This design was run with a modified .lib file in place of the original IHP SG13G2 PDK's. Gate delays, capacitances and power were changed (see the excerpt below), so these are not the results of the original IHP SG13G2. The PDK's .lef, .gds and wire RC files are unchanged.

**src/rtl/mips_ctrl_pkg.sv**
```systemverilog
// rtl/mips_ctrl_pkg.sv - shared opcodes, ALUOp/FSM encodings and control bundle layout
package mips_ctrl_pkg;

  localparam int OPCODE_W = 6;
  localparam int ALUOP_W  = 2;
  localparam int CTRL_W   = 9;

  localparam logic [OPCODE_W-1:0] OP_RTYPE = 6'b000000;
  localparam logic [OPCODE_W-1:0] OP_LW    = 6'b100011;
  localparam logic [OPCODE_W-1:0] OP_SW    = 6'b101011;
  localparam logic [OPCODE_W-1:0] OP_BEQ   = 6'b000100;
  localparam logic [OPCODE_W-1:0] OP_ADDI  = 6'b001000;

  localparam logic [ALUOP_W-1:0] ALUOP_ADD   = 2'b00;
  localparam logic [ALUOP_W-1:0] ALUOP_SUB   = 2'b01;
  localparam logic [ALUOP_W-1:0] ALUOP_FUNCT = 2'b10;

  localparam logic [1:0] ST_IDLE  = 2'b00;
  localparam logic [1:0] ST_FILL  = 2'b01;
  localparam logic [1:0] ST_RUN   = 2'b10;
  localparam logic [1:0] ST_DRAIN = 2'b11;

  // MSB first: reg_dst .. reg_write
  typedef struct packed {
    logic               reg_dst;
    logic               alu_src;
    logic [ALUOP_W-1:0] alu_op;
    logic               branch;
    logic               mem_read;
    logic               mem_write;
    logic               mem_to_reg;
    logic               reg_write;
  } ctrl_t;

  localparam ctrl_t CTRL_BUBBLE = '0;

endpackage

```
**src/rtl/mips_main_decoder.sv**
```systemverilog
// rtl/mips_main_decoder.sv - combinational opcode to control bundle decode
module mips_main_decoder
  import mips_ctrl_pkg::*;
#(
  parameter int OPCODE_WIDTH = OPCODE_W
) (
  input  logic [OPCODE_WIDTH-1:0] i_opcode,
  output ctrl_t                   o_ctrl
);

  always_comb begin
    o_ctrl = CTRL_BUBBLE;
    case (i_opcode)
      OP_RTYPE: begin
        o_ctrl.reg_dst   = 1'b1;
        o_ctrl.reg_write = 1'b1;
        o_ctrl.alu_op    = ALUOP_FUNCT;
      end
      OP_LW: begin
        o_ctrl.alu_src    = 1'b1;
        o_ctrl.mem_read   = 1'b1;
        o_ctrl.mem_to_reg = 1'b1;
        o_ctrl.reg_write  = 1'b1;
        o_ctrl.alu_op     = ALUOP_ADD;
      end
      OP_SW: begin
        o_ctrl.alu_src   = 1'b1;
        o_ctrl.mem_write = 1'b1;
        o_ctrl.alu_op    = ALUOP_ADD;
      end
      OP_BEQ: begin
        o_ctrl.branch = 1'b1;
        o_ctrl.alu_op = ALUOP_SUB;
      end
      OP_ADDI: begin
        o_ctrl.alu_src   = 1'b1;
        o_ctrl.reg_write = 1'b1;
        o_ctrl.alu_op    = ALUOP_ADD;
      end
      default: o_ctrl = CTRL_BUBBLE;
    endcase
  end

endmodule

```
**src/rtl/mips_pipe_ctrl.sv**
```systemverilog
// rtl/mips_pipe_ctrl.sv - pipelined MIPS control: FSM, stage registers, load-use stall, branch flush
// Optional illegal-opcode trap enabled by MIPS_PIPE_CTRL_ILLEGAL_TRAP_EN.
module mips_pipe_ctrl
  import mips_ctrl_pkg::*;
#(
  parameter int OPCODE_WIDTH = OPCODE_W,
  parameter int REG_AWIDTH   = 5,
  parameter int FILL_CYCLES  = 4
) (
  input  logic                    c_clk,
  input  logic                    c_rst,
  input  logic                    c_i_start,
  input  logic                    c_i_stop,
  input  logic [OPCODE_WIDTH-1:0] c_i_opcode,
  input  logic [REG_AWIDTH-1:0]   c_i_rs,
  input  logic [REG_AWIDTH-1:0]   c_i_rt,
  input  logic                    c_i_zero,
  output logic                    c_o_ce,
  output logic                    c_o_stall,
  output logic                    c_o_pcsrc,
  output logic                    c_o_RegDst,
  output logic                    c_o_ALUSrc,
  output logic [1:0]              c_o_ALUOp,
  output logic                    c_o_Branch,
  output logic                    c_o_MemRead,
  output logic                    c_o_MemWrite,
  output logic                    c_o_RegWrite,
  output logic                    c_o_MemtoReg,
  output logic                    c_o_wb_valid,
`ifdef MIPS_PIPE_CTRL_ILLEGAL_TRAP_EN
  output logic                    c_o_illegal,
`endif
  output logic [1:0]              c_o_state
);

  localparam int CNT_MAX = (FILL_CYCLES > 3) ? FILL_CYCLES : 3;
  localparam int CNT_W   = $clog2(CNT_MAX + 1);
  localparam logic [CNT_W-1:0] FILL_LAST  = CNT_W'(FILL_CYCLES - 1);
  localparam logic [CNT_W-1:0] DRAIN_LAST = CNT_W'(2);

  logic [1:0]            r_state;
  logic [CNT_W-1:0]      r_cnt;
  ctrl_t                 r_idex, r_exmem, r_memwb;
  logic [REG_AWIDTH-1:0] r_idex_rt;

  ctrl_t w_dec;
  logic  w_ce, w_flush, w_hazard, w_stall, w_bubble_id, w_trap, w_start_ok;

  mips_main_decoder #(.OPCODE_WIDTH(OPCODE_WIDTH)) u_dec (
    .i_opcode (c_i_opcode),
    .o_ctrl   (w_dec)
  );

  assign w_ce        = (r_state != ST_IDLE);
  assign w_flush     = w_ce && r_exmem.branch && c_i_zero;
  assign w_hazard    = r_idex.mem_read && (r_idex_rt != '0) &&
                       ((r_idex_rt == c_i_rs) || (r_idex_rt == c_i_rt));
  assign w_stall     = w_ce && w_hazard && !w_flush;
  assign w_bubble_id = (r_state == ST_DRAIN) || w_stall || w_flush;

`ifdef MIPS_PIPE_CTRL_ILLEGAL_TRAP_EN
  logic r_illegal;
  // Every legal opcode sets at least one control bit, so an all-zero decode marks an undecoded one.
  assign w_trap      = w_ce && !w_bubble_id && (w_dec == CTRL_BUBBLE);
  assign w_start_ok  = c_i_start && !r_illegal;
  assign c_o_illegal = r_illegal;

  always_ff @(posedge c_clk) begin
    if (c_rst)       r_illegal <= 1'b0;
    else if (w_trap) r_illegal <= 1'b1;
  end
`else
  assign w_trap     = 1'b0;
  assign w_start_ok = c_i_start;
`endif

  always_ff @(posedge c_clk) begin
    if (c_rst) begin
      r_state <= ST_IDLE;
      r_cnt   <= '0;
    end else if (w_trap) begin
      r_state <= ST_DRAIN;
      r_cnt   <= '0;
    end else begin
      case (r_state)
        ST_IDLE: if (w_start_ok) begin
          r_state <= ST_FILL;
          r_cnt   <= '0;
        end
        ST_FILL: if (r_cnt == FILL_LAST) begin
          r_state <= ST_RUN;
          r_cnt   <= '0;
        end else begin
          r_cnt <= r_cnt + 1'b1;
        end
        ST_RUN: if (c_i_stop) begin
          r_state <= ST_DRAIN;
          r_cnt   <= '0;
        end
        default: if (r_cnt == DRAIN_LAST) begin
          r_state <= ST_IDLE;
          r_cnt   <= '0;
        end else begin
          r_cnt <= r_cnt + 1'b1;
        end
      endcase
    end
  end

  always_ff @(posedge c_clk) begin
    if (c_rst) begin
      r_idex    <= CTRL_BUBBLE;
      r_idex_rt <= '0;
      r_exmem   <= CTRL_BUBBLE;
      r_memwb   <= CTRL_BUBBLE;
    end else if (w_ce) begin
      if (w_bubble_id) begin
        r_idex    <= CTRL_BUBBLE;
        r_idex_rt <= '0;
      end else begin
        r_idex    <= w_dec;
        r_idex_rt <= c_i_rt;
      end
      r_exmem <= w_flush ? CTRL_BUBBLE : r_idex;
      r_memwb <= r_exmem;
    end
  end

  assign c_o_ce       = w_ce;
  assign c_o_stall    = w_stall;
  assign c_o_pcsrc    = w_flush;
  assign c_o_RegDst   = r_idex.reg_dst;
  assign c_o_ALUSrc   = r_idex.alu_src;
  assign c_o_ALUOp    = r_idex.alu_op;
  assign c_o_Branch   = r_exmem.branch;
  assign c_o_MemRead  = r_exmem.mem_read;
  assign c_o_MemWrite = r_exmem.mem_write;
  assign c_o_RegWrite = r_memwb.reg_write;
  assign c_o_MemtoReg = r_memwb.mem_to_reg;
  assign c_o_wb_valid = (r_state == ST_RUN) || (r_state == ST_DRAIN);
  assign c_o_state    = r_state;

endmodule
```
**config.mk**
```make
export PLATFORM = ihp-sg13g2
export DESIGN_NAME = mips_pipe_ctrl
export DESIGN_NICKNAME = d
export VERILOG_FILES = /design/src/rtl/mips_ctrl_pkg.sv /design/src/rtl/mips_main_decoder.sv /design/src/rtl/mips_pipe_ctrl.sv
export SDC_FILE = /design/constraint.sdc
export NUM_CORES = 1
export LEC_CHECK = 0
export BUFFER_PORTS_ARGS = -buffer_cell sg13g2_buf_2
export CAP_MARGIN = 20
export CORE_MARGIN = 25
export CORE_UTILIZATION = 56
export DETAILED_ROUTE_END_ITERATION = 8
export GPL_TIMING_DRIVEN = 0
export LIB_FILES = /design/modified/sg13g2_stdcell_typ_1p20V_25C.lib
export PLACE_DENSITY = 0.85
export SYNTH_ARGS = -nofsm -noshare
export SYNTH_HDL_FRONTEND = slang
export SYNTH_SLANG_ARGS = --single-unit
```
**constraint.sdc**
```tcl
create_clock -name c_clk -period 1.1 [get_ports c_clk]
set_input_delay 0.33 -clock c_clk [delete_from_list [all_inputs] [get_ports c_clk]]
set_output_delay 0.33 -clock c_clk [all_outputs]
set_load 0.01 [all_outputs]
```
**ihp-sg13g2_excerpts/config.mk**
```make
# Excerpt of ihp-sg13g2/config.mk
# The design's config.mk overrides what is set with ?=.
export DONT_USE_CELLS += \
sg13g2_lgcp_1 \
sg13g2_sighold \
sg13g2_slgcp_1 \
sg13g2_dfrbp_2
export CORE_MARGIN ?= 17.5
export PLACE_DENSITY ?= 0.65
export MIN_ROUTING_LAYER    ?= Metal2
export MAX_ROUTING_LAYER    ?= Metal5
```
**ihp-sg13g2_excerpts/tech.lef**
```lef
# Excerpt of ihp-sg13g2/lef/sg13g2_tech.lef
LAYER Metal2
  TYPE ROUTING ;
  DIRECTION VERTICAL ;
  PITCH 0.48 ;
  WIDTH 0.20 ;
END Metal2
LAYER Metal3
  TYPE ROUTING ;
  DIRECTION HORIZONTAL ;
  PITCH 0.42 ;
  WIDTH 0.20 ;
END Metal3
LAYER Metal4
  TYPE ROUTING ;
  DIRECTION VERTICAL ;
  PITCH 0.48 ;
  WIDTH 0.20 ;
END Metal4
LAYER Metal5
  TYPE ROUTING ;
  DIRECTION HORIZONTAL ;
  PITCH 0.42 ;
  WIDTH 0.20 ;
END Metal5
# Excerpt of ihp-sg13g2/lef/sg13g2_stdcell.lef
SITE CoreSite
  CLASS CORE ;
  SIZE 0.48 BY 3.78 ;
END CoreSite
```
**ihp-sg13g2_excerpts/setRC.tcl**
```tcl
# Excerpt of ihp-sg13g2/setRC.tcl
# Resistance in kohm and capacitance in pF, per um of wire. Final timing uses extracted values instead.
set_layer_rc -layer Metal2 -resistance 2.53519E-03 -capacitance 1.69121E-04
set_layer_rc -layer Metal3 -resistance 1.54329E-03 -capacitance 1.82832E-04
set_layer_rc -layer Metal4 -resistance 6.31424E-04 -capacitance 1.66454E-04
set_layer_rc -layer Metal5 -resistance 6.84051E-04 -capacitance 8.57431E-05
set_wire_rc -signal -resistance 2.07259E-03 -capacitance 1.73072E-04
set_wire_rc -clock -resistance 2.48603E-03 -capacitance 1.44812E-04
```
**ihp-sg13g2_excerpts/modified/cells.lib**
```liberty
/* modified .lib (not the original values) */
/* An excerpt, not the whole library; the values are the modified ones that the flow read. It holds,
   for a selection of cell families, the type with the most instances after synthesis (run 1). It
   also covers part of the worst setup path after layout (run 1). Some of that path's arcs have
   their delay table, with only the index points near the path's slews and loads. Of an arc's
   conditions, only those that set its delay on the path are kept. The other tables are samples, cut
   to their first index points. Everything else is left out. */
/* /design/modified/sg13g2_stdcell_typ_1p20V_25C.lib (modified) */
library (sg13g2_stdcell_typ_1p20V_25C) {
  delay_model : table_lookup;
  capacitive_load_unit (1,pf);
  leakage_power_unit : "1pW";
  time_unit : "1ns";
  voltage_unit : "1V";
  input_threshold_pct_fall : 50;
  input_threshold_pct_rise : 50;
  nom_voltage : 1.2;
  output_threshold_pct_fall : 50;
  output_threshold_pct_rise : 50;
  slew_lower_threshold_pct_fall : 20;
  slew_lower_threshold_pct_rise : 20;
  slew_upper_threshold_pct_fall : 80;
  slew_upper_threshold_pct_rise : 80;
  power_lut_template (POWER_7x7ds1) {
    variable_1 : input_transition_time;
    variable_2 : total_output_net_capacitance;
  }
  lu_table_template (TIMING_DELAY_7x7ds1) {
    variable_1 : input_net_transition;
    variable_2 : total_output_net_capacitance;
  }
  power_lut_template (passive_POWER_7x1ds1) {
    variable_1 : input_transition_time;
  }
  cell (sg13g2_a21oi_1) {
    area : 9.072;
    cell_leakage_power : 113.332;
    pin (Y) {
      direction : "output";
      function : "!((A1*A2)+B1)";
    }
    pin (A1) {
      direction : "input";
      capacitance : 0.00235086;
      rise_capacitance : 0.00232902;
      fall_capacitance : 0.0023727;
    }
    pin (A2) {
      direction : "input";
      capacitance : 0.0023786;
      rise_capacitance : 0.00241474;
      fall_capacitance : 0.00234246;
    }
    pin (B1) {
      direction : "input";
      capacitance : 0.00224507;
      rise_capacitance : 0.00230006;
      fall_capacitance : 0.00219008;
    }
  }
  cell (sg13g2_a22oi_1) {
    area : 10.8486;
    pin (Y) {
      direction : "output";
      function : "!((A1*A2)+(B1*B2))";
      timing () {
        related_pin : "B1";
        timing_sense : negative_unate;
        timing_type : combinational;
        when : "(A1 * !A2)";
        cell_fall (TIMING_DELAY_7x7ds1) {
          index_1 ("0.0186, 0.0966, 0.174");
          index_2 ("0.001, 0.0234, 0.039");
          values ( \
            "0.022395, 0.0755381, 0.111972", \
            "0.0370921, 0.0967718, 0.13363", \
            "0.0460273, 0.114773, 0.153352" \
          );
        }
      }
    }
    pin (A1) {
      direction : "input";
      capacitance : 0.00242082;
      rise_capacitance : 0.00240284;
      fall_capacitance : 0.00243879;
    }
    pin (A2) {
      direction : "input";
      capacitance : 0.00241464;
      rise_capacitance : 0.00245471;
      fall_capacitance : 0.00237458;
    }
    pin (B1) {
      direction : "input";
      capacitance : 0.00236954;
      rise_capacitance : 0.00247654;
      fall_capacitance : 0.00226255;
    }
    pin (B2) {
      direction : "input";
      capacitance : 0.002352;
      rise_capacitance : 0.00240146;
      fall_capacitance : 0.00230256;
    }
  }
  cell (sg13g2_and3_1) {
    area : 12.7008;
    cell_leakage_power : 142.262;
    pin (X) {
      direction : "output";
      function : "(A*B*C)";
      timing () {
        related_pin : "A";
        timing_sense : positive_unate;
        timing_type : combinational;
        cell_rise (TIMING_DELAY_7x7ds1) {
          index_1 ("0.0186, 0.0966, 0.174");
          index_2 ("0.001, 0.0234");
          values ( \
            "0.0476472, 0.0877192", \
            "0.064501, 0.104844", \
            "0.07677, 0.117926" \
          );
        }
      }
    }
    pin (A) {
      direction : "input";
      capacitance : 0.00278929;
      rise_capacitance : 0.00278146;
      fall_capacitance : 0.00279711;
    }
    pin (B) {
      direction : "input";
      capacitance : 0.00276585;
      rise_capacitance : 0.00281218;
      fall_capacitance : 0.00271952;
    }
    pin (C) {
      direction : "input";
      capacitance : 0.00277473;
      rise_capacitance : 0.00283427;
      fall_capacitance : 0.00271519;
    }
  }
  cell (sg13g2_buf_1) {
    area : 7.2576;
    cell_leakage_power : 158.856;
    pin (X) {
      direction : "output";
      function : "A";
    }
    pin (A) {
      direction : "input";
      capacitance : 0.00208232;
      rise_capacitance : 0.00210931;
      fall_capacitance : 0.00205533;
    }
  }
  cell (sg13g2_buf_2) {
    area : 9.072;
    pin (X) {
      direction : "output";
      function : "A";
      timing () {
        related_pin : "A";
        timing_sense : positive_unate;
        timing_type : combinational;
        cell_rise (TIMING_DELAY_7x7ds1) {
          index_1 ("0.0186, 0.0966");
          index_2 ("0.001, 0.0468");
          values ( \
            "0.0319589, 0.0719351", \
            "0.0532998, 0.0938921" \
          );
        }
      }
    }
    pin (A) {
      direction : "input";
      capacitance : 0.00240972;
      rise_capacitance : 0.00244996;
      fall_capacitance : 0.00236948;
    }
  }
  cell (sg13g2_dfrbpq_1) {
    area : 48.9888;
    cell_leakage_power : 684.091;
    pin (Q) {
      direction : "output";
      function : "IQ";
      timing () {
        related_pin : "CLK";
        timing_sense : non_unate;
        timing_type : rising_edge;
        cell_rise (TIMING_DELAY_7x7ds1) {
          index_1 ("0.0186, 0.0966, 0.174");
          index_2 ("0.001, 0.0234, 0.039");
          values ( \
            "0.109418, 0.155089, 0.18541", \
            "0.135718, 0.181791, 0.212194", \
            "0.153686, 0.199675, 0.23007" \
          );
        }
      }
    }
    pin (CLK) {
      direction : "input";
      capacitance : 0.00307434;
      rise_capacitance : 0.00329598;
      fall_capacitance : 0.00281577;
      internal_power () {
        rise_power (passive_POWER_7x1ds1) {
          index_1 ("0.0186, 0.0966");
          values ( \
            "0.00872697, 0.0084218" \
          );
        }
      }
    }
    pin (D) {
      direction : "input";
      capacitance : 0.00157578;
      rise_capacitance : 0.00156458;
      fall_capacitance : 0.00158699;
    }
    pin (RESET_B) {
      direction : "input";
      capacitance : 0.00564619;
      rise_capacitance : 0.00565721;
      fall_capacitance : 0.005637;
    }
    ff (IQ,IQN) {
      clear : "RESET_B'";
      clocked_on : "CLK";
      next_state : "D";
    }
  }
  cell (sg13g2_inv_1) {
    area : 5.4432;
    cell_leakage_power : 109.626;
    pin (Y) {
      direction : "output";
      function : "!(A)";
      timing () {
        related_pin : "A";
        timing_sense : negative_unate;
        timing_type : combinational;
        cell_rise (TIMING_DELAY_7x7ds1) {
          index_1 ("0.0186, 0.0966");
          index_2 ("0.001, 0.0234");
          values ( \
            "0.013984, 0.0577299", \
            "0.0270867, 0.0866177" \
          );
        }
      }
    }
    pin (A) {
      direction : "input";
      capacitance : 0.00309685;
      rise_capacitance : 0.00315274;
      fall_capacitance : 0.00304097;
    }
  }
  cell (sg13g2_mux2_2) {
    area : 19.9584;
    cell_leakage_power : 411.358;
    pin (X) {
      direction : "output";
      function : "(!S*A0)+(S*A1)";
      timing () {
        related_pin : "A0";
        timing_sense : positive_unate;
        timing_type : combinational;
        cell_rise (TIMING_DELAY_7x7ds1) {
          index_1 ("0.0186, 0.0966, 0.174");
          index_2 ("0.001, 0.0468, 0.078");
          values ( \
            "0.0774098, 0.144275, 0.182298", \
            "0.109813, 0.177063, 0.215022", \
            "0.133352, 0.202015, 0.239962" \
          );
        }
      }
    }
    pin (A0) {
      direction : "input";
      capacitance : 0.00291068;
      rise_capacitance : 0.00295213;
      fall_capacitance : 0.00286923;
    }
    pin (A1) {
      direction : "input";
      capacitance : 0.00301903;
      rise_capacitance : 0.00306062;
      fall_capacitance : 0.00297744;
    }
    pin (S) {
      direction : "input";
      capacitance : 0.00529429;
      rise_capacitance : 0.00534303;
      fall_capacitance : 0.00524554;
    }
  }
  cell (sg13g2_nand2_1) {
    area : 7.2576;
    cell_leakage_power : 167.366;
    pin (Y) {
      direction : "output";
      function : "!(A*B)";
      timing () {
        related_pin : "A";
        timing_sense : negative_unate;
        timing_type : combinational;
        cell_rise (TIMING_DELAY_7x7ds1) {
          index_1 ("0.0186, 0.0966, 0.174");
          index_2 ("0.001, 0.0234");
          values ( \
            "0.0211277, 0.0807801", \
            "0.0406462, 0.120447", \
            "0.0503867, 0.151876" \
          );
        }
      }
      internal_power () {
        related_pin : "B";
        rise_power (POWER_7x7ds1) {
          index_1 ("0.0186, 0.0966, 0.174");
          index_2 ("0.001, 0.0234");
          values ( \
            "0.00141943, 0.00152679", \
            "0.00130842, 0.00142773", \
            "0.00139308, 0.00138286" \
          );
        }
      }
    }
    pin (A) {
      direction : "input";
      capacitance : 0.00265506;
      rise_capacitance : 0.00269343;
      fall_capacitance : 0.00261668;
    }
    pin (B) {
      direction : "input";
      capacitance : 0.00273987;
      rise_capacitance : 0.00284835;
      fall_capacitance : 0.00263138;
    }
  }
  cell (sg13g2_nor2_1) {
    area : 7.2576;
    cell_leakage_power : 92.8743;
    pin (Y) {
      direction : "output";
      function : "!(A+B)";
    }
    pin (A) {
      direction : "input";
      capacitance : 0.00252376;
      rise_capacitance : 0.00250011;
      fall_capacitance : 0.00254742;
    }
    pin (B) {
      direction : "input";
      capacitance : 0.00242282;
      rise_capacitance : 0.002484;
      fall_capacitance : 0.00236163;
    }
  }
  cell (sg13g2_nor2_2) {
    area : 10.8864;
    pin (Y) {
      direction : "output";
      function : "!(A+B)";
      timing () {
        related_pin : "B";
        timing_sense : negative_unate;
        timing_type : combinational;
        cell_rise (TIMING_DELAY_7x7ds1) {
          index_1 ("0.0186, 0.0966");
          index_2 ("0.001, 0.0234");
          values ( \
            "0.0201896, 0.0645562", \
            "0.0335302, 0.0866073" \
          );
        }
      }
    }
    pin (A) {
      direction : "input";
      capacitance : 0.00481676;
      rise_capacitance : 0.00477881;
      fall_capacitance : 0.0048547;
    }
    pin (B) {
      direction : "input";
      capacitance : 0.00465159;
      rise_capacitance : 0.00477343;
      fall_capacitance : 0.00452973;
    }
  }
  cell (sg13g2_nor3_1) {
    area : 9.072;
    pin (Y) {
      direction : "output";
      function : "!(A+B+C)";
      timing () {
        related_pin : "B";
        timing_sense : negative_unate;
        timing_type : combinational;
        cell_rise (TIMING_DELAY_7x7ds1) {
          index_1 ("0.0186, 0.0966, 0.174");
          index_2 ("0.001, 0.0234");
          values ( \
            "0.0463637, 0.175607", \
            "0.0627139, 0.194281", \
            "0.0730749, 0.211336" \
          );
        }
      }
    }
    pin (A) {
      direction : "input";
      capacitance : 0.00249911;
      rise_capacitance : 0.00246521;
      fall_capacitance : 0.00253301;
    }
    pin (B) {
      direction : "input";
      capacitance : 0.00250848;
      rise_capacitance : 0.0025005;
      fall_capacitance : 0.00251646;
    }
    pin (C) {
      direction : "input";
      capacitance : 0.00240597;
      rise_capacitance : 0.00247023;
      fall_capacitance : 0.00234171;
    }
  }
  cell (sg13g2_o21ai_1) {
    area : 9.072;
    cell_leakage_power : 207.69;
    pin (Y) {
      direction : "output";
      function : "!((A1+A2)*B1)";
      timing () {
        related_pin : "A1";
        timing_sense : negative_unate;
        timing_type : combinational;
        cell_rise (TIMING_DELAY_7x7ds1) {
          index_1 ("0.0186, 0.0966");
          index_2 ("0.001, 0.0234, 0.039");
          values ( \
            "0.0461206, 0.154303, 0.228379", \
            "0.0657903, 0.176662, 0.250934" \
          );
        }
      }
      internal_power () {
        related_pin : "B1";
        rise_power (POWER_7x7ds1) {
          index_1 ("0.0186, 0.0966, 0.174");
          index_2 ("0.001, 0.0234");
          values ( \
            "0.00165709, 0.00215961", \
            "0.00150703, 0.00192866", \
            "0.00165211, 0.00178712" \
          );
        }
      }
    }
    pin (A1) {
      direction : "input";
      capacitance : 0.00262981;
      rise_capacitance : 0.00270206;
      fall_capacitance : 0.00255756;
    }
    pin (A2) {
      direction : "input";
      capacitance : 0.00260567;
      rise_capacitance : 0.00275148;
      fall_capacitance : 0.00245985;
    }
    pin (B1) {
      direction : "input";
      capacitance : 0.00250351;
      rise_capacitance : 0.0025737;
      fall_capacitance : 0.00243332;
    }
  }
  cell (sg13g2_tiehi) {
    area : 7.2576;
    cell_leakage_power : 74.9053;
    pin (L_HI) {
      direction : "output";
      function : "1";
    }
  }
  cell (sg13g2_xor2_1) {
    area : 14.5152;
    cell_leakage_power : 206.995;
    pin (X) {
      direction : "output";
      function : "(A^B)";
      timing () {
        related_pin : "B";
        timing_sense : positive_unate;
        timing_type : combinational;
        when : "!A";
        cell_fall (TIMING_DELAY_7x7ds1) {
          index_1 ("0.0186, 0.0966");
          index_2 ("0.001, 0.0234");
          values ( \
            "0.0704391, 0.123432", \
            "0.0975949, 0.151845" \
          );
        }
      }
    }
    pin (A) {
      direction : "input";
      capacitance : 0.00442386;
      rise_capacitance : 0.00447651;
      fall_capacitance : 0.0043712;
    }
    pin (B) {
      direction : "input";
      capacitance : 0.00395442;
      rise_capacitance : 0.00401691;
      fall_capacitance : 0.00389193;
    }
  }
}
```
The following results are with the modified .lib, not the original.
## Cells and area after synthesis (run 1), for the excerpt's cell types

Cells by type:

| library cell | count | area (um2) |
|---|---|---|
| nand2_1 | 23 | 166.9 |
| dfrbpq_1 | 22 | 1077.8 |
| o21ai_1 | 16 | 145.2 |
| xor2_1 | 10 | 145.2 |
| nor2_1 | 10 | 72.6 |
| a21oi_1 | 9 | 81.6 |
| a22oi_1 | 6 | 65.1 |
| nor3_1 | 5 | 45.4 |
| inv_1 | 5 | 27.2 |
| buf_1 | 4 | 29.0 |
| nor2_2 | 3 | 32.7 |
| and3_1 | 2 | 25.4 |
| mux2_2 | 1 | 20.0 |
| buf_2 | 1 | 9.1 |
| tiehi | 1 | 7.3 |
| other types (10) | 18 | 244.9 |
| all cells | 136 | 2195.2 |

## Worst setup path after layout (run 1), arc by arc

With extracted wires. A load is pins plus wire; the timer also models wire resistance, so a delay can differ from the table's value at that load.

- Path type: input to output
- Arrival at the input port: 0.3300 ns

Arcs:

| library cell | pins | edge in and out | wire delay to the input (ns) | input transition (ns) | fanout | output load (pF) | arc delay (ns) |
|---|---|---|---|---|---|---|---|
| buf_2 | A to X | fall to fall | 0.0000 | 0.0001 | 2 | 0.0118 | 0.0380 |
| xor2_1 | B to X | fall to fall | 0.0001 | 0.0169 | 1 | 0.0032 | 0.0750 |
| nor3_1 | B to Y | fall to rise | 0.0000 | 0.0373 | 1 | 0.0060 | 0.0791 |
| a22oi_1 | B1 to Y | rise to fall | 0.0001 | 0.0728 | 3 | 0.0142 | 0.0665 |
| nor2_2 | B to Y | fall to rise | 0.0002 | 0.0610 | 2 | 0.0102 | 0.0475 |
| buf_2 | A to X | rise to rise | 0.0002 | 0.0415 | 1 | 0.0146 | 0.0501 |

- Data arrival time: 0.6870 ns
- Data required time: 0.7700 ns
- Setup slack: 0.0830 ns

The following results are with the modified .lib, not the original.
==> flow_summary.json, run 1 <==
{
  "arrival_ns": 0.69,
  "yosysMostFrequentCell": "nand2_1",
  "critical_path_class": "primary input to output pin",
  "dpl.hpwl_mm": 3.78,
  "path_max_fanout": 3,
  "critPathMaxStageDelay_ns": 0.08,
  "drt-vias-per-instance": 5.46,
  "avgSynthCellArea_sq_um": 16.1,
  "tap-cell-count": 0,
  "hp-start": "c_o_MemWrite",
  "finalCritPeriodShare_pct": 92.5,
  "drv_fanout": 0,
  "area_growth_pct": 25.7,
  "setup_violations": 0,
  "clock-root-buffer": "buf_2",
  "wirelength_mm": 4.53,
  "yosys-top-cells-area": "dfrbpq_1 (49%), nand2_1 (7.6%), o21ai_1 (6.6%), xor2_1 (6.6%), a21oi_1 (3.7%)",
  "io_pins": 36,
  "tritoncts": "done",
  "drive_gt1_share_pct": 24.0,
  "wl_per_cell_um": 22.2,
  "setup-tns-final_ns": 0,
  "worst-r2r-cell-count": 9,
  "synthesis.area_sq_um": 2200,
  "crit_top_cell": "buf_2",
  "netlist_instances": 136,
  "antennaDiodeCount": 0,
  "drc": 0,
  "fin_nets": 225,
  "hold_viol": 0,
  "dieArea_sq_um": 12700,
  "ant_nets": 0,
  "fin_crit_ns": 1.02,
  "cp_slowest_cell": "xor2_1",
  "synth_seq_cells": 22,
  "timing.rr.end": "r_idex_rt[1]",
  "fmax_ghz": 0.983,
  "overflow": 0,
  "num_vias": 1113,
  "grt_pass1_vias": 1101,
  "grt_pass1_wl_mm": 6.99,
  "antenna_found_initial": 0,
  "status": "completed",
  "rsz0062_at_grt": "false",
  "worstPathCellList": "buf_2, xor2_1, nor3_1, a22oi_1, nor2_2, buf_2",
  "synth.cells.most_frequent": "nand2_1 (23), dfrbpq_1 (22), o21ai_1 (16)",
  "required_ns": 0.77,
  "cp-start-kind": "primary input",
  "multiInputGateArea_sq_um": 976,
  "cp_top_family": "simple AND/OR/NAND/NOR gates",
  "clock-sinks": 22,
  "crit_buf_inv": 2,
  "synth_top_area_cell": "dfrbpq_1",
  "clkLatencyLatePin_ns": 0.10,
  "die_h_um": 113,
  "grtUsageTotal_pct": 5.14,
  "vdd_drop_max_mv": 10.1,
  "drt_iter0_drc": 69,
  "dr.pass1.iters": 4,
  "slew_violations": 0,
  "final_area_sq_um": 2760,
  "slew_headroom_pct": 91.0,
  "reg2reg_setup_slack_ns": 0.32,
  "worst_pin_slew_ns": 0.226,
  "gp_congestion": 0.519,
  "r2r_start": "c_o_state[1]",
  "grt_max_degree": 9,
  "hold_end": "c_o_MemWrite",
  "whs_ns": 0.201,
  "cts_max_level": 2,
  "fp-row-count": 16,
  "ctsLongestPathBuffers": 2,
  "clk_pin_slew_ns": 0.04,
  "synth_top_area_share_pct": 49.1,
  "yosysWarnings": 1,
  "portBuffers": 35,
  "critPathLaunch": "c_i_rt[3]",
  "leakagePower_nw": 98.4,
  "coreArea_sq_um": 3740,
  "fillers": 186,
  "p_per_area_nw_per_um2": 470,
  "dieWidth_um": 113,
  "yosysSeqAreaShare_pct": 49.1,
  "skew_ns": 0.00217,
  "hp-class": "register to register",
  "critPathCaptureType": "output pin",
  "start_util_pct": 58.6,
  "hold_depth": 2,
  "synth_ff_type": "dfrbpq_1",
  "seq_area_sq_um": 1080,
  "dpl_cell_area_sq_um": 2690,
  "maxCapViolCount": 0,
  "p_total_mw": 1.30,
  "numCtsBuffers": 5,
  "ys_types": 25
}
==> worst reg2reg max path: cells and delay by family, from the launching register on <==
family / cells / stage delay, ns
AND/OR/NAND/NOR: 3 / 0.18
buffers and inverters: 5 / 0.33
flip-flops: 1 / 0.14
AO/OA/AOI/OAI: 1 / 0.03
==> cell usage in the layout, fill, tap and decap left out, drive strengths merged, types with 5 or more instances in the layout <==
master / n
nand2: 23
nor2: 13
a21oi: 9
buf: 52
nor3: 5
xor2: 10
a22oi: 6
o21ai: 16
dfrbpq: 22
inv: 7
tiehi: 22
==> cells by family (layout without fill, tap and decap cells) <==
family | count (synthesis) | in the layout | synth area share [%]
xor+xnor | 12 | 12 | 7.93
flops | 22 | 22 | 49.1
compound gates | 31 | 31 | 13.3
buf+inv | 12 | 59 | 6.12
mux | 1 | 1 | 0.909
other cells | 1 | 22 | 0.331
simple gates | 57 | 57 | 22.3
==> metal layers <==
layer	vias to the layer above	track usage (%)	routed length (um)
Metal1	588	-	-
Metal2	496	14.3	2720
Metal3	27	7.16	1730
Metal4	2	0	79
Metal5	-	0	7
==> sequential cells by signal, summed over array words and instances (netlist names) <==
signal and count:
c_o_MemWrite 1, c_o_MemtoReg 1, c_o_state 2, c_o_ALUSrc 1, c_o_RegDst 1, c_o_MemRead 1, c_o_Branch 1, r_idex 4
r_cnt 3, r_exmem 1, c_o_RegWrite 1, r_idex_rt 5
==> worst max path at each step <==
stage | endpoint | slack (ns) | cells after the start
2_1_floorplan | c_o_stall | 0.15 | 4
3_3_place_gp | c_o_stall | -0.02 | 6
3_5_place_dp | c_o_stall | -0.02 | 6
4_1_cts | c_o_stall | 0.02 | 7
5_1_grt | c_o_stall | 0.03 | 7
6_report | c_o_stall | 0.08 | 6
==> power breakdown <==
part           internal (mW)  switching (mW)
clock                 0.0975           0.176
combinational         0.0637          0.0727
sequential             0.872          0.0134
==> metrics by stage <==
step / instances / setup slack (ns) / utilization, %
5_1_grt: 204 / 0.0251 / 73.7
6_report: 204 / 0.0830 / 73.7
2_1_floorplan: 157 / 0.146 / -
3_3_place_gp: 192 / -0.0154 / 71.2
3_5_place_dp: 195 / -0.0230 / 71.8
4_1_cts: 203 / 0.0203 / 73.4
==> what timing repair did <==
| action | 4_1_cts | 5_1_grt |
|---|---|---|
| hold buffers | 0 | 0 |
| setup endpoints to repair | 1 | 1 |
| setup buffers | 1 | 1 |
| pin swaps | 1 | 1 |
| gates resized for setup | 0 | 1 |
==> cell type report <==
cell class	count	share of cell area, %
Buffer	7	3.88
Clock buffer	5	1.64
Clock inverter	2	0.394
Inverter	5	0.986
Multi-Input combinational cell	101	35.4
Sequential cell	22	39.1
Tie cell	22	5.79
Timing Repair Buffer	40	12.8
No activity file was read; power rests on OpenSTA's default activity.
==> run 2: changes to the inputs <==
- CORE_UTILIZATION: 56 -> 41
- PLACE_DENSITY: 0.85 -> 0.65
The following results are with the modified .lib, not the original.
==> run 2 against run 1 <==
Against the previous run: first-iteration DRC count fell by 23%; wire length about the same; clock-buffer cell count stayed put; sequential cell count is the same; non-clock buffer count rose by 9; largest power group unchanged; highest routed layer is now Metal4.
==> flow_summary.json, run 2 (synthesis gave the netlist of run 1 again) <==
{
  "maxCapViolCount": 0,
  "critical_path_class": "primary input to output pin",
  "cp-start-kind": "primary input",
  "io_pins": 36,
  "dieArea_sq_um": 15200,
  "largest_reg_flops": 5,
  "timing.rr.end": "c_o_ALUSrc",
  "slew_violations": 0,
  "grt_pass1_vias": 1059,
  "r2r_start": "c_o_state[1]",
  "hold_viol": 0,
  "skew_ns": 0.00167,
  "overflow": 0,
  "drive_gt1_share_pct": 22.5,
  "coreArea_sq_um": 4930,
  "grt_pass1_wl_mm": 6.70,
  "cts_max_level": 2,
  "wl_per_cell_um": 21.3,
  "hold_buffers": 0,
  "clock-root-buffer": "buf_4",
  "numCtsBuffers": 5,
  "setup_violations": 0,
  "finalCritPeriodShare_pct": 97.5,
  "fp-row-count": 18,
  "top_regs": "r_idex_rt (5), r_idex (4), r_cnt (3)",
  "worst_pin_slew_ns": 0.214,
  "pre_cts_slack_ns": -0.0212,
  "drt-vias-per-instance": 5.18,
  "leakagePower_nw": 185,
  "arrival_ns": 0.74,
  "portBuffers": 35,
  "clock-sinks": 22,
  "clkLatencyLatePin_ns": 0.10,
  "hp-class": "register to register",
  "path_max_fanout": 6,
  "drt_iter0_drc": 53,
  "tritoncts": "done",
  "ctsLongestPathBuffers": 2,
  "fillers": 292,
  "status": "completed",
  "area_growth_pct": 29.8,
  "fin_ws_ns": 0.0276,
  "gp_congestion": 0.502,
  "die_h_um": 123,
  "fin_util_pct": 57.8,
  "reg2reg_setup_slack_ns": 0.32,
  "dr.pass1.iters": 4,
  "p_total_mw": 1.39,
  "antenna_found_initial": 0,
  "antennaDiodeCount": 0,
  "grt_max_degree": 9,
  "worst-r2r-cell-count": 9,
  "required_ns": 0.77,
  "p_per_area_nw_per_um2": 487,
  "tap-cell-count": 0,
  "final_cell_mix": "buf_2 (36), nand2_1 (23), dfrbpq_1 (22), tiehi (22), buf_1 (18)",
  "cts_resized": 0,
  "wirelength_mm": 4.53,
  "fin_nets": 234,
  "setup-tns-final_ns": 0,
  "drc": 0,
  "ant_nets": 0,
  "drv_fanout": 0,
  "vdd_drop_max_mv": 4.73,
  "hold_depth": 2,
  "grtUsageTotal_pct": 3.91,
  "slew_headroom_pct": 91.5,
  "largest-register": "r_idex_rt",
  "start_util_pct": 44.5,
  "num_vias": 1103,
  "dieWidth_um": 123,
  "clk_pin_slew_ns": 0.03,
  "hp-start": "r_idex[0]",
  "fin_crit_ns": 1.07,
  "hold_end": "r_exmem[0]",
  "dpl.hpwl_mm": 3.61,
  "critPathCaptureType": "output pin",
  "fmax_ghz": 0.932,
  "final_common_cell": "buf_2",
  "critPathLaunch": "c_i_zero"
}
[run 2: changes by cell type in the layout (fill, tap and decap cells not counted), sizes merged]
cell / before / now
buf: 52 / 61
[run 2: repair_timing]
item                       in CTS  in global routing
setup endpoints to repair       1                  1
pin swaps                       1                  4
setup buffers                   1                 10
[run 2: critical path, cell delays in order]
cell	delay, ns
buf_2	0.03
and2_1	0.05
nor2_2	0.06
nand3_1	0.12
nor2_2	0.09
buf_2	0.06
[run 2: power by group]
group	internal [mW]	switching (mW)	total, mW
clock	0.175	0.187	0.362
combinational	0.0663	0.0724	0.139
sequential	0.875	0.0138	0.889
[run 2: cell type report]
type / instances / area, sq um / share of cell area (%)
sequential: 22 / 1080 / 37.8
multi-input combinational: 101 / 976 / 34.2
timing repair buffer: 49 / 419 / 14.7
tie: 22 / 160 / 5.60
buffer: 7 / 107 / 3.76
clock buffer: 5 / 72.6 / 2.55
inverter: 5 / 27.2 / 0.955
clock inverter: 2 / 10.9 / 0.382
[run 2: worst max path at each step]
| stage | endpoint | depth (start not counted) |
|---|---|---|
| 2_1_floorplan | c_o_stall | 4 |
| 5_1_grt | c_o_stall | 7 |
| 3_5_place_dp | c_o_stall | 6 |
| 6_report | c_o_stall | 6 |
| 3_3_place_gp | c_o_stall | 6 |
| 4_1_cts | c_o_stall | 7 |
[run 2: metrics by stage]
step                cells  hold slack [ns]  cell area [sq um]
global placement      192            0.187               2670
global route          213            0.202               2850
floorplan             157            0.177               2350
finish                213            0.197               2850
CTS                   203            0.197               2780
detailed placement    195            0.191               2690
[run 2: per-layer routing]
metal,vias up,routed length [um],GRT usage (%)
Metal5,-,0,0
Metal4,0,94,0
Metal3,19,2020,6.63
Metal2,473,2420,9.29
Metal1,611,-,-
==> run 3: changes to the inputs <==
- ABC_AREA: unset -> 1
- PLACE_DENSITY: 0.65 -> unset
- RECOVER_POWER: unset -> 25
- SKIP_CTS_REPAIR_TIMING: unset -> 1
The following results are with the modified .lib, not the original.
==> run 3 against run 2 <==
Against the previous run: wire length grew 9.7%; clock-buffer cell count stayed put; non-clock buffer count shrank 7; die area is 4.5% higher; utilization decreased by 3.3 points; highest routed layer unchanged.
==> flow_summary.json, run 3 <==
{
  "clk_pin_slew_ns": 0.02,
  "grt_max_degree": 9,
  "slew_violations": 0,
  "fmax_ghz": 1.01,
  "dpl.hpwl_mm": 4.11,
  "cp-start-kind": "primary input",
  "dr.pass1.iters": 4,
  "hp-class": "register to register",
  "worst_pin_slew_ns": 0.126,
  "r2r_start": "c_o_state[1]",
  "skew_ns": 0.00356,
  "dieArea_sq_um": 15900,
  "clock-sinks": 22,
  "ctsLongestPathBuffers": 2,
  "rsz0062_at_grt": "false",
  "clkLatencyLatePin_ns": 0.10,
  "grt_pass1_vias": 1329,
  "grt_pass1_wl_mm": 7.97,
  "io_pins": 36,
  "avgSynthCellArea_sq_um": 13.0,
  "yosysWarnings": 1,
  "final_common_cell": "nor2_1",
  "overflow": 0,
  "ys_types": 20,
  "setup-tns-final_ns": 0,
  "required_ns": 0.77,
  "drc": 0,
  "clock-root-buffer": "buf_4",
  "drt-vias-per-instance": 4.99,
  "coreArea_sq_um": 5410,
  "final_area_sq_um": 2950,
  "yosys-top-cells-area": "dfrbpq_1 (46%), nor2_1 (17%), inv_1 (6.7%), a21oi_1 (5.4%), nor3_1 (4.2%)",
  "cts_max_level": 2,
  "maxCapViolCount": 0,
  "portBuffers": 35,
  "gp_congestion": 0.518,
  "dpl_cell_area_sq_um": 2870,
  "synth_ff_type": "dfrbpq_1",
  "num_vias": 1252,
  "fp-row-count": 19,
  "wl_per_cell_um": 19.8,
  "arrival_ns": 0.66,
  "dieWidth_um": 126,
  "p_total_mw": 1.75,
  "setup_violations": 0,
  "area_growth_pct": 24.7,
  "synthesis.area_sq_um": 2360,
  "fin_util_pct": 54.5,
  "netlist_instances": 182,
  "leakagePower_nw": 206,
  "start_util_pct": 43.7,
  "reg2reg_setup_slack_ns": 0.29,
  "hp-start": "c_o_MemtoReg",
  "yosysSeqAreaShare_pct": 45.6,
  "grtUsageTotal_pct": 4.51,
  "yosysMostFrequentCell": "nor2_1",
  "drive_gt1_share_pct": 15.5,
  "synth_top_area_cell": "dfrbpq_1",
  "fin_ws_ns": 0.106,
  "critical_path_class": "primary input to output pin",
  "path_max_fanout": 2,
  "synth.cells.most_frequent": "nor2_1 (54), inv_1 (29), dfrbpq_1 (22)",
  "fin_crit_ns": 0.994,
  "drt_iter0_drc": 60,
  "p_per_area_nw_per_um2": 592,
  "synth_seq_cells": 22,
  "wirelength_mm": 4.97,
  "drv_fanout": 0,
  "ant_nets": 0,
  "final_cell_mix": "nor2_1 (54), inv_1 (31), buf_2 (28)",
  "critPathCaptureType": "output pin",
  "synth_top_area_share_pct": 45.6,
  "finalCritPeriodShare_pct": 90.4,
  "antenna_found_initial": 0,
  "tritoncts": "done",
  "slew_headroom_pct": 95.0,
  "pre_cts_slack_ns": 0.0619,
  "die_h_um": 126,
  "fin_nets": 272,
  "top_regs": "r_idex_rt (5), r_idex (4), r_cnt (3)",
  "largest-register": "r_idex_rt",
  "antennaDiodeCount": 0,
  "largest_reg_flops": 5,
  "vdd_drop_max_mv": 6.47,
  "tap-cell-count": 0,
  "hold_viol": 0,
  "numCtsBuffers": 5,
  "critPathLaunch": "c_i_rt[3]",
  "status": "completed"
}
run 3: cell types whose count changed after synthesis, moves of 6 or more:
cell     before  now
nand2_1      23    7
nor3_1        5   11
o21ai_1      16    4
nor2_1       10   54
inv_1         5   29
xor2_1       10    2
run 3: per-stage QoR:
| stage | instances | hold WS [ns] |
|---|---|---|
| 2_1_floorplan | 203 | 0.179 |
| 3_3_place_gp | 238 | 0.193 |
| 3_5_place_dp | 243 | 0.192 |
| 4_1_cts | 250 | 0.198 |
| 5_1_grt | 251 | 0.211 |
| 6_report | 251 | 0.196 |
run 3: cell families (layout without fill, tap and decap cells):
logic type	count (synthesis)	after routing	synth area share [%]
buffers and inverters	37	85	9.13
DFF	22	22	45.6
xor gates and xnor gates	2	2	1.23
other	1	22	0.307
and+or+nand+nor	93	93	32.5
AOI/OAI and AO/OA	27	27	11.2
run 3: critical path, cell delays in order:
cell and delay [ns]:
buf_2 0.03, inv_1 0.03, nor2_1 0.02, nor2_1 0.03
inv_1 0.02, nor3_1 0.05, nand2_1 0.06, a21oi_2 0.04
buf_2 0.05
run 3: routing by layer:
metal | GRT usage [%] | wire [um] | vias up
Metal3 | 7.42 | 2340 | 12
Metal1 | - | - | 712
Metal2 | 11.0 | 2580 | 528
Metal5 | 0 | 0 | -
Metal4 | 0 | 57 | 0
run 3: power breakdown:
part / internal, mW / switching, mW
combinational: 0.156 / 0.234
clock: 0.175 / 0.185
sequential: 0.953 / 0.0438
run 3: layout make-up:
type | count | area (sq um)
Clock buffer | 5 | 72.6
Clock inverter | 2 | 10.9
Fill cell | 344 | 2460
Multi-Input combinational cell | 122 | 1060
Tie cell | 22 | 160
Buffer | 8 | 58.1
Sequential cell | 22 | 1080
Timing Repair Buffer | 41 | 348
Inverter | 29 | 158
run 3: worst paths after layout:
check	end	cells past startpoint
min reg2reg	c_o_MemtoReg	2
max reg2reg	r_idex[4]	11
max	c_o_stall	9
min	c_o_MemtoReg	2
